`src/rtl/fetch_unit.sv`:
```
// Instruction fetch front end: one outstanding bus request and a one-entry output buffer.
// Redirects flush the buffer and steer fetch. A response to a flushed request is dropped.
module fetch_unit #(
  parameter logic [63:0] PC_RESET = 64'h0000_0000_8000_0000
) (
  input  logic        clk,
  input  logic        reset,
  output logic        ibus_req_valid,
  output logic [63:0] ibus_req_addr,
  input  logic        ibus_addr_ok,
  input  logic        ibus_data_ok,
  input  logic [31:0] ibus_data,
  input  logic        redirect_valid,
  input  logic [63:0] redirect_pc,
  output logic        out_valid,
  input  logic        out_ready,
  output logic [63:0] out_pc,
  output logic [31:0] out_instr,
  output logic        out_exc
);

  typedef enum logic [1:0] {StIdle, StReq, StWait, StDiscard} state_e;

  state_e      state_q, state_d;
  logic [63:0] fetch_pc_q, fetch_pc_d;
  logic [63:0] req_addr_q, req_addr_d;
  logic        halt_q, halt_d;
  logic        kill_q, kill_d;
  logic        buf_valid_q, buf_valid_d;
  logic [63:0] buf_pc_q, buf_pc_d;
  logic [31:0] buf_instr_q, buf_instr_d;
  logic        buf_exc_q, buf_exc_d;

  logic        consume, buf_free, load, load_exc;
  logic [63:0] load_pc;
  logic [31:0] load_instr;

  assign consume  = buf_valid_q && out_ready;
  assign buf_free = !buf_valid_q || consume;

  always_comb begin
    state_d    = state_q;
    fetch_pc_d = fetch_pc_q;
    req_addr_d = req_addr_q;
    halt_d     = halt_q;
    kill_d     = 1'b0;
    load       = 1'b0;
    load_pc    = fetch_pc_q;
    load_instr = ibus_data;
    load_exc   = 1'b0;

    unique case (state_q)
      StIdle: begin
        if (!redirect_valid && !halt_q && buf_free) begin
          if (fetch_pc_q[1:0] == 2'b00) begin
            state_d    = StReq;
            req_addr_d = fetch_pc_q;
          end else begin
            // Misaligned target: present a nop flagged as an exception, then stall.
            load       = 1'b1;
            load_instr = 32'h0000_0013;
            load_exc   = 1'b1;
            halt_d     = 1'b1;
          end
        end
      end
      StReq: begin
        if (ibus_addr_ok) begin
          if (ibus_data_ok) begin
            state_d = StIdle;
            if (!kill_q && !redirect_valid) begin
              load       = 1'b1;
              load_pc    = req_addr_q;
              fetch_pc_d = fetch_pc_q + 64'd4;
            end
          end else begin
            state_d = (kill_q || redirect_valid) ? StDiscard : StWait;
          end
        end else begin
          // Address must stay on the bus; remember that the response is stale.
          kill_d = kill_q || redirect_valid;
        end
      end
      StWait: begin
        if (ibus_data_ok) begin
          state_d = StIdle;
          if (!redirect_valid) begin
            load       = 1'b1;
            fetch_pc_d = fetch_pc_q + 64'd4;
          end
        end else if (redirect_valid) begin
          state_d = StDiscard;
        end
      end
      StDiscard: begin
        if (ibus_data_ok) state_d = StIdle;
      end
      default: state_d = StIdle;
    endcase

    if (redirect_valid) begin
      fetch_pc_d = redirect_pc;
      halt_d     = 1'b0;
    end
  end

  always_comb begin
    buf_valid_d = buf_valid_q;
    buf_pc_d    = buf_pc_q;
    buf_instr_d = buf_instr_q;
    buf_exc_d   = buf_exc_q;
    if (redirect_valid) begin
      buf_valid_d = 1'b0;
    end else if (load) begin
      buf_valid_d = 1'b1;
      buf_pc_d    = load_pc;
      buf_instr_d = load_instr;
      buf_exc_d   = load_exc;
    end else if (consume) begin
      buf_valid_d = 1'b0;
    end
  end

  always_ff @(posedge clk or negedge reset) begin
    if (!reset) begin
      state_q     <= StIdle;
      fetch_pc_q  <= PC_RESET;
      req_addr_q  <= PC_RESET;
      halt_q      <= 1'b0;
      kill_q      <= 1'b0;
      buf_valid_q <= 1'b0;
      buf_pc_q    <= 64'd0;
      buf_instr_q <= 32'd0;
      buf_exc_q   <= 1'b0;
    end else begin
      state_q     <= state_d;
      fetch_pc_q  <= fetch_pc_d;
      req_addr_q  <= req_addr_d;
      halt_q      <= halt_d;
      kill_q      <= kill_d;
      buf_valid_q <= buf_valid_d;
      buf_pc_q    <= buf_pc_d;
      buf_instr_q <= buf_instr_d;
      buf_exc_q   <= buf_exc_d;
    end
  end

  assign ibus_req_valid = (state_q == StReq);
  assign ibus_req_addr  = req_addr_q;
  assign out_valid      = buf_valid_q;
  assign out_pc         = buf_pc_q;
  assign out_instr      = buf_instr_q;
  assign out_exc        = buf_exc_q;

endmodule

```
`config.mk`:
```
export PLATFORM = ihp-sg13g2
export DESIGN_NAME = fetch_unit
export DESIGN_NICKNAME = d
export VERILOG_FILES = /design/src/rtl/fetch_unit.sv
export SDC_FILE = /design/constraint.sdc
export NUM_CORES = 1
export LEC_CHECK = 0
export ABC_AREA = 0
export BUFFER_PORTS_ARGS = -buffer_cell sg13g2_buf_4
export CAP_MARGIN = 30
export CORE_ASPECT_RATIO = 0.9
export CORE_MARGIN = 22
export CORE_UTILIZATION = 25
export CTS_CLUSTER_DIAMETER = 60
export DETAILED_ROUTE_END_ITERATION = 10
export GPL_TIMING_DRIVEN = 0
export PLACE_DENSITY_LB_ADDON = 0.3
export SLEW_MARGIN = 20
export SYNTH_ARGS = -nofsm -noshare
export SYNTH_HDL_FRONTEND = slang
export SYNTH_SLANG_ARGS = --single-unit
export TNS_END_PERCENT = 5
```
`constraint.sdc`:
```
create_clock -name clk -period 1.4 [get_ports clk]
set_input_delay 0.14 -clock clk [delete_from_list [all_inputs] [get_ports clk]]
set_output_delay 0.14 -clock clk [all_outputs]
set_load 0.01 [all_outputs]
```
==> results of run 1 <==
==> layer usage <==
metal   global-route usage  share of wire  vias to the layer above
Metal1                   -              -                     4740
Metal2               0.171           0.52                     4280
Metal3               0.126           0.47                      103
Metal4            0.000471          0.011                        4
Metal5                   0        0.00031                        -
==> area by class of cell <==
class                      instances  area (um2)
clock inverter                    16         116
inverter                          19         105
multi-input combinational        674        8170
timing repair buffer             466        6710
fill                            4911       50500
clock buffer                      59        2610
sequential                       230       11300
buffer                            84        1250
==> registers in the layout, summed over array words and instances, names as in the netlist <==
| register | cells |
|---|---|
| out_valid | 1 |
| fetch_pc_q | 64 |
| out_exc | 1 |
| ibus_req_addr | 64 |
| kill_q | 1 |
| out_instr | 32 |
| state_q | 2 |
| out_pc | 64 |
| halt_q | 1 |
==> cell families after synthesis <==
family / after synthesis
simple gates: 324
flops: 230
mux: 162
compound gates: 136
buf+inv: 109
xor+xnor: 52
==> cells in the mapped netlist (20+ instances only) <==
cell,count,area (um2)
a21oi_1,54,490
buf_1,38,276
buf_2,21,191
dfrbpq_1,230,11300
mux2_1,161,2920
nand2_1,155,1120
nand3_1,21,191
nor2_1,29,210
nor4_1,20,218
o21ai_1,67,608
xnor2_1,33,479
==> stage by stage <==
step | power (mW) | util | instance area, um2 | instances
CTS | 29.3 | 0.363 | 29300 | 1518
detailed placement | 20.2 | 0.309 | 24900 | 1373
floorplan | 15.9 | - | 20400 | 1013
finish | 29.4 | 0.375 | 30300 | 1548
global placement | 20.0 | 0.300 | 24200 | 1277
global route | 30.6 | 0.375 | 30300 | 1548
==> worst max path at each step <==
stage	start	slack, ns	end	depth (start not counted)
floorplan	state_q[0]	0.00002	out_pc[29]	11
global placement	reset	-0.68	out_instr[29]	1
detailed placement	state_q[0]	-1.23	out_pc[48]	14
CTS	state_q[0]	-0.19	out_pc[54]	13
global route	fetch_pc_q[23]	-0.26	fetch_pc_q[60]	12
finish	fetch_pc_q[23]	-0.17	fetch_pc_q[60]	12
==> cells in the final DEF (no fill, tap or decap), types with 4 or more instances in the layout <==
cell	count
a21o_1	7
a21oi_1	51
a21oi_2	5
a221oi_1	4
and2_1	15
and4_1	9
buf_1	119
buf_16	72
buf_2	32
buf_4	282
buf_8	49
dfrbpq_1	217
dfrbpq_2	13
dlygate4sd3_1	55
inv_1	26
inv_2	5
inv_4	4
mux2_1	161
nand2_1	152
nand2_2	5
nand3_1	21
nand4_1	19
nor2_1	26
nor2_2	5
nor2b_2	5
nor3_1	9
nor3_2	10
nor4_1	5
nor4_2	23
o21ai_1	67
or3_1	5
xnor2_1	33
xor2_1	19
==> worst register-to-register path, stage by stage (launching register included) <==
cell and delay, ns:
dfrbpq_1 0.18, buf_8 0.07, nand4_1 0.11, buf_4 0.11, nor3_2 0.11, buf_8 0.11, nand4_1 0.12, buf_4 0.13
buf_16 0.08, buf_16 0.07, nor4_2 0.14, xnor2_1 0.13, o21ai_1 0.08
==> timing repair <==
item | CTS | global route
hold buffers | 46 | 9
setup buffers | 26 | 26
setup endpoints to repair | 201 | 213
hold endpoints to repair | 46 | 9
resized for setup | 115 | 93
pin swaps | 21 | 31
==> where the power goes <==
group / internal [mW] / total [mW] / switching (mW)
clock: 6.02 / 8.62 / 2.59
sequential: 12.2 / 13.2 / 1.06
combinational: 4.56 / 7.54 / 2.98
==> reports/results.ini, run 1 <==
[place]
gp_congestion = 0.553
dp_hpwl_um = 49100
pre_cts_slack_ns = -1.23
numPortBuffers = 264

[route]
avgRoutedWirePerCell_um = 39.7
drc = 0
metal4_wirelength_um = 703
wl_metal2_um = 31700
wl_metal3_um = 29000
wirelength_um = 61400
drt_iter0_markers = 387
vias = 9127
vias_per_cell = 5.90
ant_nets = 0
dr.pass1.iters = 4

[grt]
antenna_found_initial = 0
grt_max_degree = 9
overflow = 0
grt_pass1_wl_um = 86300
grt_pass1_vias = 9988
grt_usage = 0.0734

[sta]
clock-skew-final_ns = 0.00495
worst_slack_ns = -0.168
slew_headroom = 0.864
drv_fanout = 0
period_share = 1.12
fmax_ghz = 0.638
hold_ws_ns = 0.0427
setup_viol = 58
slew_violations = 0
rsz0062_at_grt = yes
fin_setup_tns_ns = -3.78
timing.final.hold_violations = 0
timing.final.crit_period_ns = 1.57
worst_pin_slew_ns = 0.342

[floorplan]
die_y_um = 315
ios = 265
fp-row-count = 71
num_tap_cells = 0
core_um2 = 80800
start_util = 0.253
fp.dieW_um = 345
die_area_um2 = 109000

[worst_hold_path]
worstHoldStart = redirect_pc[5]
hold_path_depth = 3
hold_end = fetch_pc_q[5]
hold_path.class = in2reg

[worst_setup_path]
r2r_cells = 12
timing.rr.start = fetch_pc_q[23]
path_buf_inv = 6
worstPathArrival_ns = 1.71
slowest_delay_ns = 0.18
crit_path_end_kind = flop
r2r_end = fetch_pc_q[60]
rrSetupSlack_ns = -0.17
cp_max_fo = 7
critPathRequiredTime_ns = 1.54
crit_type = reg2reg
start_kind = flop
critical_path.cell_chain = buf_8, nand4_1, buf_4, nor3_2, buf_8, nand4_1, buf_4, buf_16, buf_16, nor4_2, xnor2_1, o21ai_1
cp_slowest_cell = dfrbpq_1
path_delay_family = buffers and inverters

[layout]
layout.nets = 1626
drive_gt1_frac = 0.334
antenna_cells = 0
area_growth_syn_to_layout_pct = 48.2

[yosys]
synth_comb_area_leader = multiplexers
ys.flop_type = dfrbpq_1
yosysWarnings = 1
synth_area_per_cell_um2 = 20.1
synth-simple-area-share = 0.143
seq_area_frac_synth = 0.552
synth_compound_area_frac = 0.0635
syn_inst = 1013
synth_seq_cells = 230
ys_types = 37
syn-num-nets = 1115
synthXorXnorAreaFrac = 0.0370
syn_area_um2 = 20400
synth_mux_area_frac = 0.144

[clock_tree]
clock_latency_ns = 0.27
cts_tree = built
cts_sinks = 230
clkSlewWorstSetupHoldPaths_ns = 0.02
numCtsBuffers = 49
clock_tree.root_cell = buf_16
cts_max_level = 3
cts_buffer_depth = 3

[run_status]
failed_checks = negative setup slack
status = finished with violations

[power]
powerDensity_nw_per_um2 = 971
peakVddDrop_uv = 19400
p_leak_nw = 3450

[job]
maxCapViolCount = 0

(Power assumes the default switching activity.)
==> inputs of run 2 (changes only) <==
- CORE_UTILIZATION: 25 -> 45
==> run 2 against run 1 <==
  * The flow still finishes with violations (negative setup slack)
  * Final area shrank 2.8%
  * Critical endpoint is now fetch_pc_q[50]
  * Non-clock buffer count down 1
  * Global-route usage grew 3.4 points
  * Die area is 39% lower
  * Clock skew grew 0.0040 ns
  * Power decreased by 8.4%
==> reports/results.ini, run 2 (same netlist as run 1, synthesis figures left out) <==
[run_status]
status = finished with violations
failed_checks = negative setup slack

[worst_setup_path]
worstPathArrival_ns = 1.80
critical_path.cell_chain = buf_8, and4_1, buf_8, and3_2, buf_8, nand3_1, buf_4, buf_16, nor4_2, buf_1, buf_1, xnor2_1, o21ai_1
rrSetupSlack_ns = -0.24
crit_path_end_kind = flop
path_buf_inv = 7
critPathRequiredTime_ns = 1.57
r2r_end = fetch_pc_q[50]
startpoint = fetch_pc_q[3]
cp_slowest_cell = dfrbpq_2
cp_max_fo = 8
crit_path_end = fetch_pc_q[50]
critical_path_depth = 13
path_delay_family = buffers and inverters
crit_top_cell = buf_8
start_kind = flop
timing.rr.start = fetch_pc_q[3]
slowest_delay_ns = 0.19
r2r_cells = 13
crit_type = reg2reg

[sta]
worst_slack_ns = -0.238
worst_pin_slew_ns = 0.307
clock-skew-final_ns = 0.00891
drv_fanout = 0
rsz0062_at_grt = yes
timing.final.crit_period_ns = 1.64
fin_setup_tns_ns = -5.76
period_share = 1.17
timing.final.hold_violations = 0
setup_viol = 58
fmax_ghz = 0.611
slew_violations = 0
slew_headroom = 0.878

[floorplan]
die_y_um = 246
die_area_um2 = 66100
num_tap_cells = 0
fp-row-count = 53
core_um2 = 44900
start_util = 0.454
ios = 265
fp.dieW_um = 268

[route]
drc = 0
dr.pass1.iters = 4
wirelength_um = 55200
drt_iter0_markers = 397
avgRoutedWirePerCell_um = 36.2
vias = 9283
ant_nets = 0
vias_per_cell = 6.09

[grt]
grt_usage = 0.107
grt_pass1_vias = 9883
overflow = 0
antenna_found_initial = 0
grt_max_degree = 9
grt_pass1_wl_um = 79800

[layout]
final_common_cell = buf_4
seqCellArea_um2 = 11300
drive_gt1_frac = 0.327
final_cell_mix = 287 x buf_4, 226 x dfrbpq_1, 161 x mux2_1
antenna_cells = 0
layout.cells.non_filler = 1524
fillers = 2027
utilization = 0.655
layout.nets = 1617
area_growth_syn_to_layout_pct = 44.0
multi_input_area_um2 = 8220

[clock_tree]
cts_tree = built
numCtsBuffers = 41
clkSlewWorstSetupHoldPaths_ns = 0.02
clock_tree.root_cell = buf_8
cts_buffer_depth = 3
clock_latency_ns = 0.29
cts_max_level = 3
cts_sinks = 230

[job]
maxCapViolCount = 0

[power]
powerDensity_nw_per_um2 = 915
peakVddDrop_uv = 13800
p_leak_nw = 1270

[worst_hold_path]
hold_path.class = in2reg

[place]
dp_hpwl_um = 42700
gp_congestion = 0.595
dp_cells = 1372
numPortBuffers = 264

run 2: cell types whose count changed in the layout (fill, tap and decap cells not counted), moves of 4 or more:
| cell | before | now |
|---|---|---|
| buf_2 | 32 | 36 |
| dfrbpq_1 | 217 | 226 |
| buf_16 | 72 | 51 |
| buf_1 | 119 | 108 |
| dfrbpq_2 | 13 | 4 |
| inv_1 | 26 | 21 |
| dlygate4sd3_1 | 55 | 65 |
| buf_4 | 282 | 287 |
run 2: what timing repair did:
| action | in CTS | in global routing |
|---|---|---|
| pin swaps | 30 | 21 |
| hold buffers | 54 | 11 |
| hold endpoints to repair | 54 | 11 |
| setup buffers | 24 | 16 |
| setup endpoints to repair | 191 | 210 |
| gates resized for setup | 129 | 79 |
run 2: where the power goes:
part / internal (mW) / switching (mW) / total [mW]
Clock: 4.02 / 2.08 / 6.10
Combinational: 4.61 / 2.94 / 7.55
Sequential: 12.2 / 1.10 / 13.3
Total: 20.8 / 6.11 / 26.9
run 2: worst min-delay path by stage:
stage / start / cells after the start / endpoint
2_1_floorplan: ibus_addr_ok / 1 / kill_q
3_3_place_gp: ibus_req_addr[1] / 1 / ibus_req_addr[1]
3_5_place_dp: ibus_req_addr[1] / 1 / ibus_req_addr[1]
4_1_cts: redirect_pc[60] / 3 / fetch_pc_q[60]
5_1_grt: ibus_data[18] / 3 / out_instr[18]
6_report: redirect_pc[63] / 3 / fetch_pc_q[63]
run 2: area by class of cell:
cell class	instances	area share
plain buffers	86	0.0435
inverters	19	0.00358
clock inverters	8	0.00191
repair buffers	463	0.228
multi-input cells	674	0.280
clock buffers	44	0.0598
flip-flops and latches	230	0.384
run 2: stage by stage:
| step | setup slack [ns] | power, mW | cell area, um2 | hold WS [ns] |
|---|---|---|---|---|
| 6_report | -0.238 | 26.9 | 29400 | 0.0246 |
| 5_1_grt | -0.316 | 27.9 | 29400 | 0.000323 |
| 4_1_cts | -0.226 | 26.7 | 28600 | 0.000657 |
| 2_1_floorplan | 0.0000240 | 15.9 | 20400 | 0.201 |
| 3_5_place_dp | -1.08 | 20.0 | 24900 | 0.294 |
| 3_3_place_gp | -0.522 | 19.7 | 24200 | 0.284 |
run 2: worst min-delay path, delay by kind of cell:
family,cells,cell delay (ns)
buf+inv,1,0.06
simple gates,1,0.04
compound gates,1,0.04
run 2: metal layers:
layer,part of all wire,track usage,vias to the layer above,wire [um]
Metal1,-,-,4697,-
Metal2,0.51,0.256,4414,28400
Metal3,0.46,0.180,170,25500
Metal4,0.024,0.000587,2,1320
Metal5,0.00025,0,-,14
==> inputs of run 3 (changes only) <==
- CORE_MARGIN: 22 -> 24
==> run 3 against run 2 <==
  * Sequential power about the same
  * Flip-flop and latch count stayed put
  * The run still ends with negative setup slack unresolved
  * Hold slack worse by 0.0066 ns
  * Sequential share of layout area increased by 0.83 points
  * Wire length up 0.87%
  * Via count fell by 0.93%
  * Power fell by 0.80%
  * First-iteration DRC count rose by 43%
==> reports/results.ini, run 3 (same netlist as run 1, synthesis figures left out) <==
[layout]
fillers = 2008
stdcell_area_um2 = 28800
layout.cells.non_filler = 1502
layout.nets = 1593
final_common_cell = buf_4
utilization = 0.654
area_growth_syn_to_layout_pct = 41.2
antenna_cells = 0
final_cell_mix = 287 x buf_4, 217 x dfrbpq_1, 161 x mux2_1
drive_gt1_frac = 0.330

[power]
p_leak_nw = 1240
p_total_mw = 26.7
peakVddDrop_uv = 25300
powerDensity_nw_per_um2 = 926

[clock_tree]
clock_latency_ns = 0.29
cts_buffer_depth = 3
clock_tree.root_cell = buf_8
clkSlewWorstSetupHoldPaths_ns = 0.03
cts_max_level = 3
numCtsBuffers = 41
cts_sinks = 230
cts_tree = built

[route]
vias_per_cell = 6.12
ant_nets = 0
vias = 9197
metal4_wirelength_um = 1110
drt_iter0_markers = 568
wl_metal2_um = 28600
drc = 0
wirelength_um = 55700
avgRoutedWirePerCell_um = 37.1
wl_metal3_um = 26000
dr.pass1.iters = 4

[worst_hold_path]
hold_path.class = in2reg

[job]
maxCapViolCount = 0

[worst_setup_path]
cp_slowest_cell = and4_2
worstPathArrival_ns = 1.72
start_kind = flop
critical_path.cell_chain = and4_2, and3_2, nand3_1, buf_4, buf_16, nor4_2, buf_1, xnor2_1, o21ai_1
crit_type = reg2reg
critPathRequiredTime_ns = 1.55
cp_max_fo = 8
slowest_delay_ns = 0.23
crit_path_end_kind = flop

[floorplan]
die_y_um = 250
core_um2 = 44100
ios = 265
fp-row-count = 52
fp.dieW_um = 272
start_util = 0.463
die_area_um2 = 68100
num_tap_cells = 0

[place]
numPortBuffers = 264
dp_hpwl_um = 43500
dpl-instance-area_um2 = 24900
gp_congestion = 0.583
dp_cells = 1372
pre_cts_slack_ns = -1.07

[sta]
slew_headroom = 0.873
hold_ws_ns = 0.0181
period_share = 1.12
slew_violations = 0
drv_fanout = 0
fmax_ghz = 0.638
worst_slack_ns = -0.169
rsz0062_at_grt = yes
fin_setup_tns_ns = -2.64
worst_pin_slew_ns = 0.317
clock-skew-final_ns = 0.00822
setup_viol = 41
timing.final.crit_period_ns = 1.57
timing.final.hold_violations = 0

[run_status]
status = finished with violations
failed_checks = negative setup slack

[grt]
grt_usage = 0.104
grt_pass1_vias = 9665
grt_pass1_wl_um = 79300
grt_max_degree = 9
antenna_found_initial = 0
overflow = 0

-- run 3: cell count changes in the layout (fill, tap and decap cells not counted), moves of 4 or more --
cell           change
dfrbpq_2           +9
buf_16             -4
buf_1             +14
buf_2              -5
dlygate4sd3_1     -27
dfrbpq_1           -9
-- run 3: worst paths after layout --
path	startpoint	depth (start not counted)	to	slack (ns)
setup / recovery	fetch_pc_q[4]	9	fetch_pc_q[50]	-0.17
hold / removal	redirect_pc[63]	3	fetch_pc_q[63]	0.02
setup reg to reg	fetch_pc_q[4]	9	fetch_pc_q[50]	-0.17
hold reg to reg	ibus_req_addr[1]	1	ibus_req_addr[1]	0.29
max in group asynchronous	reset	6	ibus_req_addr[18]	0.12
min in group asynchronous	reset	3	state_q[1]	0.38
-- run 3: area by class of cell --
class | count | area, um2 | area share
flip-flops and latches | 230 | 11300 | 0.392
clock buffers | 45 | 1760 | 0.0610
plain buffers | 82 | 1150 | 0.0401
repair buffers | 443 | 6230 | 0.216
inverters | 19 | 105 | 0.00365
multi-input cells | 674 | 8210 | 0.285
clock inverters | 9 | 58.1 | 0.00202
-- run 3: per-layer routing --
metal   global-route usage  part of all wire
Metal4             0.00171             0.020
Metal3               0.177              0.47
Metal5                   0                 0
Metal2               0.246              0.51
-- run 3: power by group --
group	total, mW	switching (mW)	internal, mW
Sequential	13.3	1.09	12.2
Combinational	7.36	2.92	4.43
Clock	6.08	2.05	4.02
Total	26.7	6.07	20.6
-- run 3: repair_timing --
item                                   4_1_cts  5_1_grt
resized for setup                          129       78
setup buffers                               25       25
hold buffers                                30        8
setup endpoints to repair                  184      211
pin swaps                                   32       32
endpoints found under the hold margin       30        8
-- run 3: worst max-delay path: cells and delay by family (launching register included) --
kind                   cells  cell delay, ns
AND/OR/NAND/NOR            4            0.73
flip-flops                 1            0.22
buffers and inverters      3            0.31
XOR/XNOR                   1            0.06
AO/OA/AOI/OAI              1            0.10
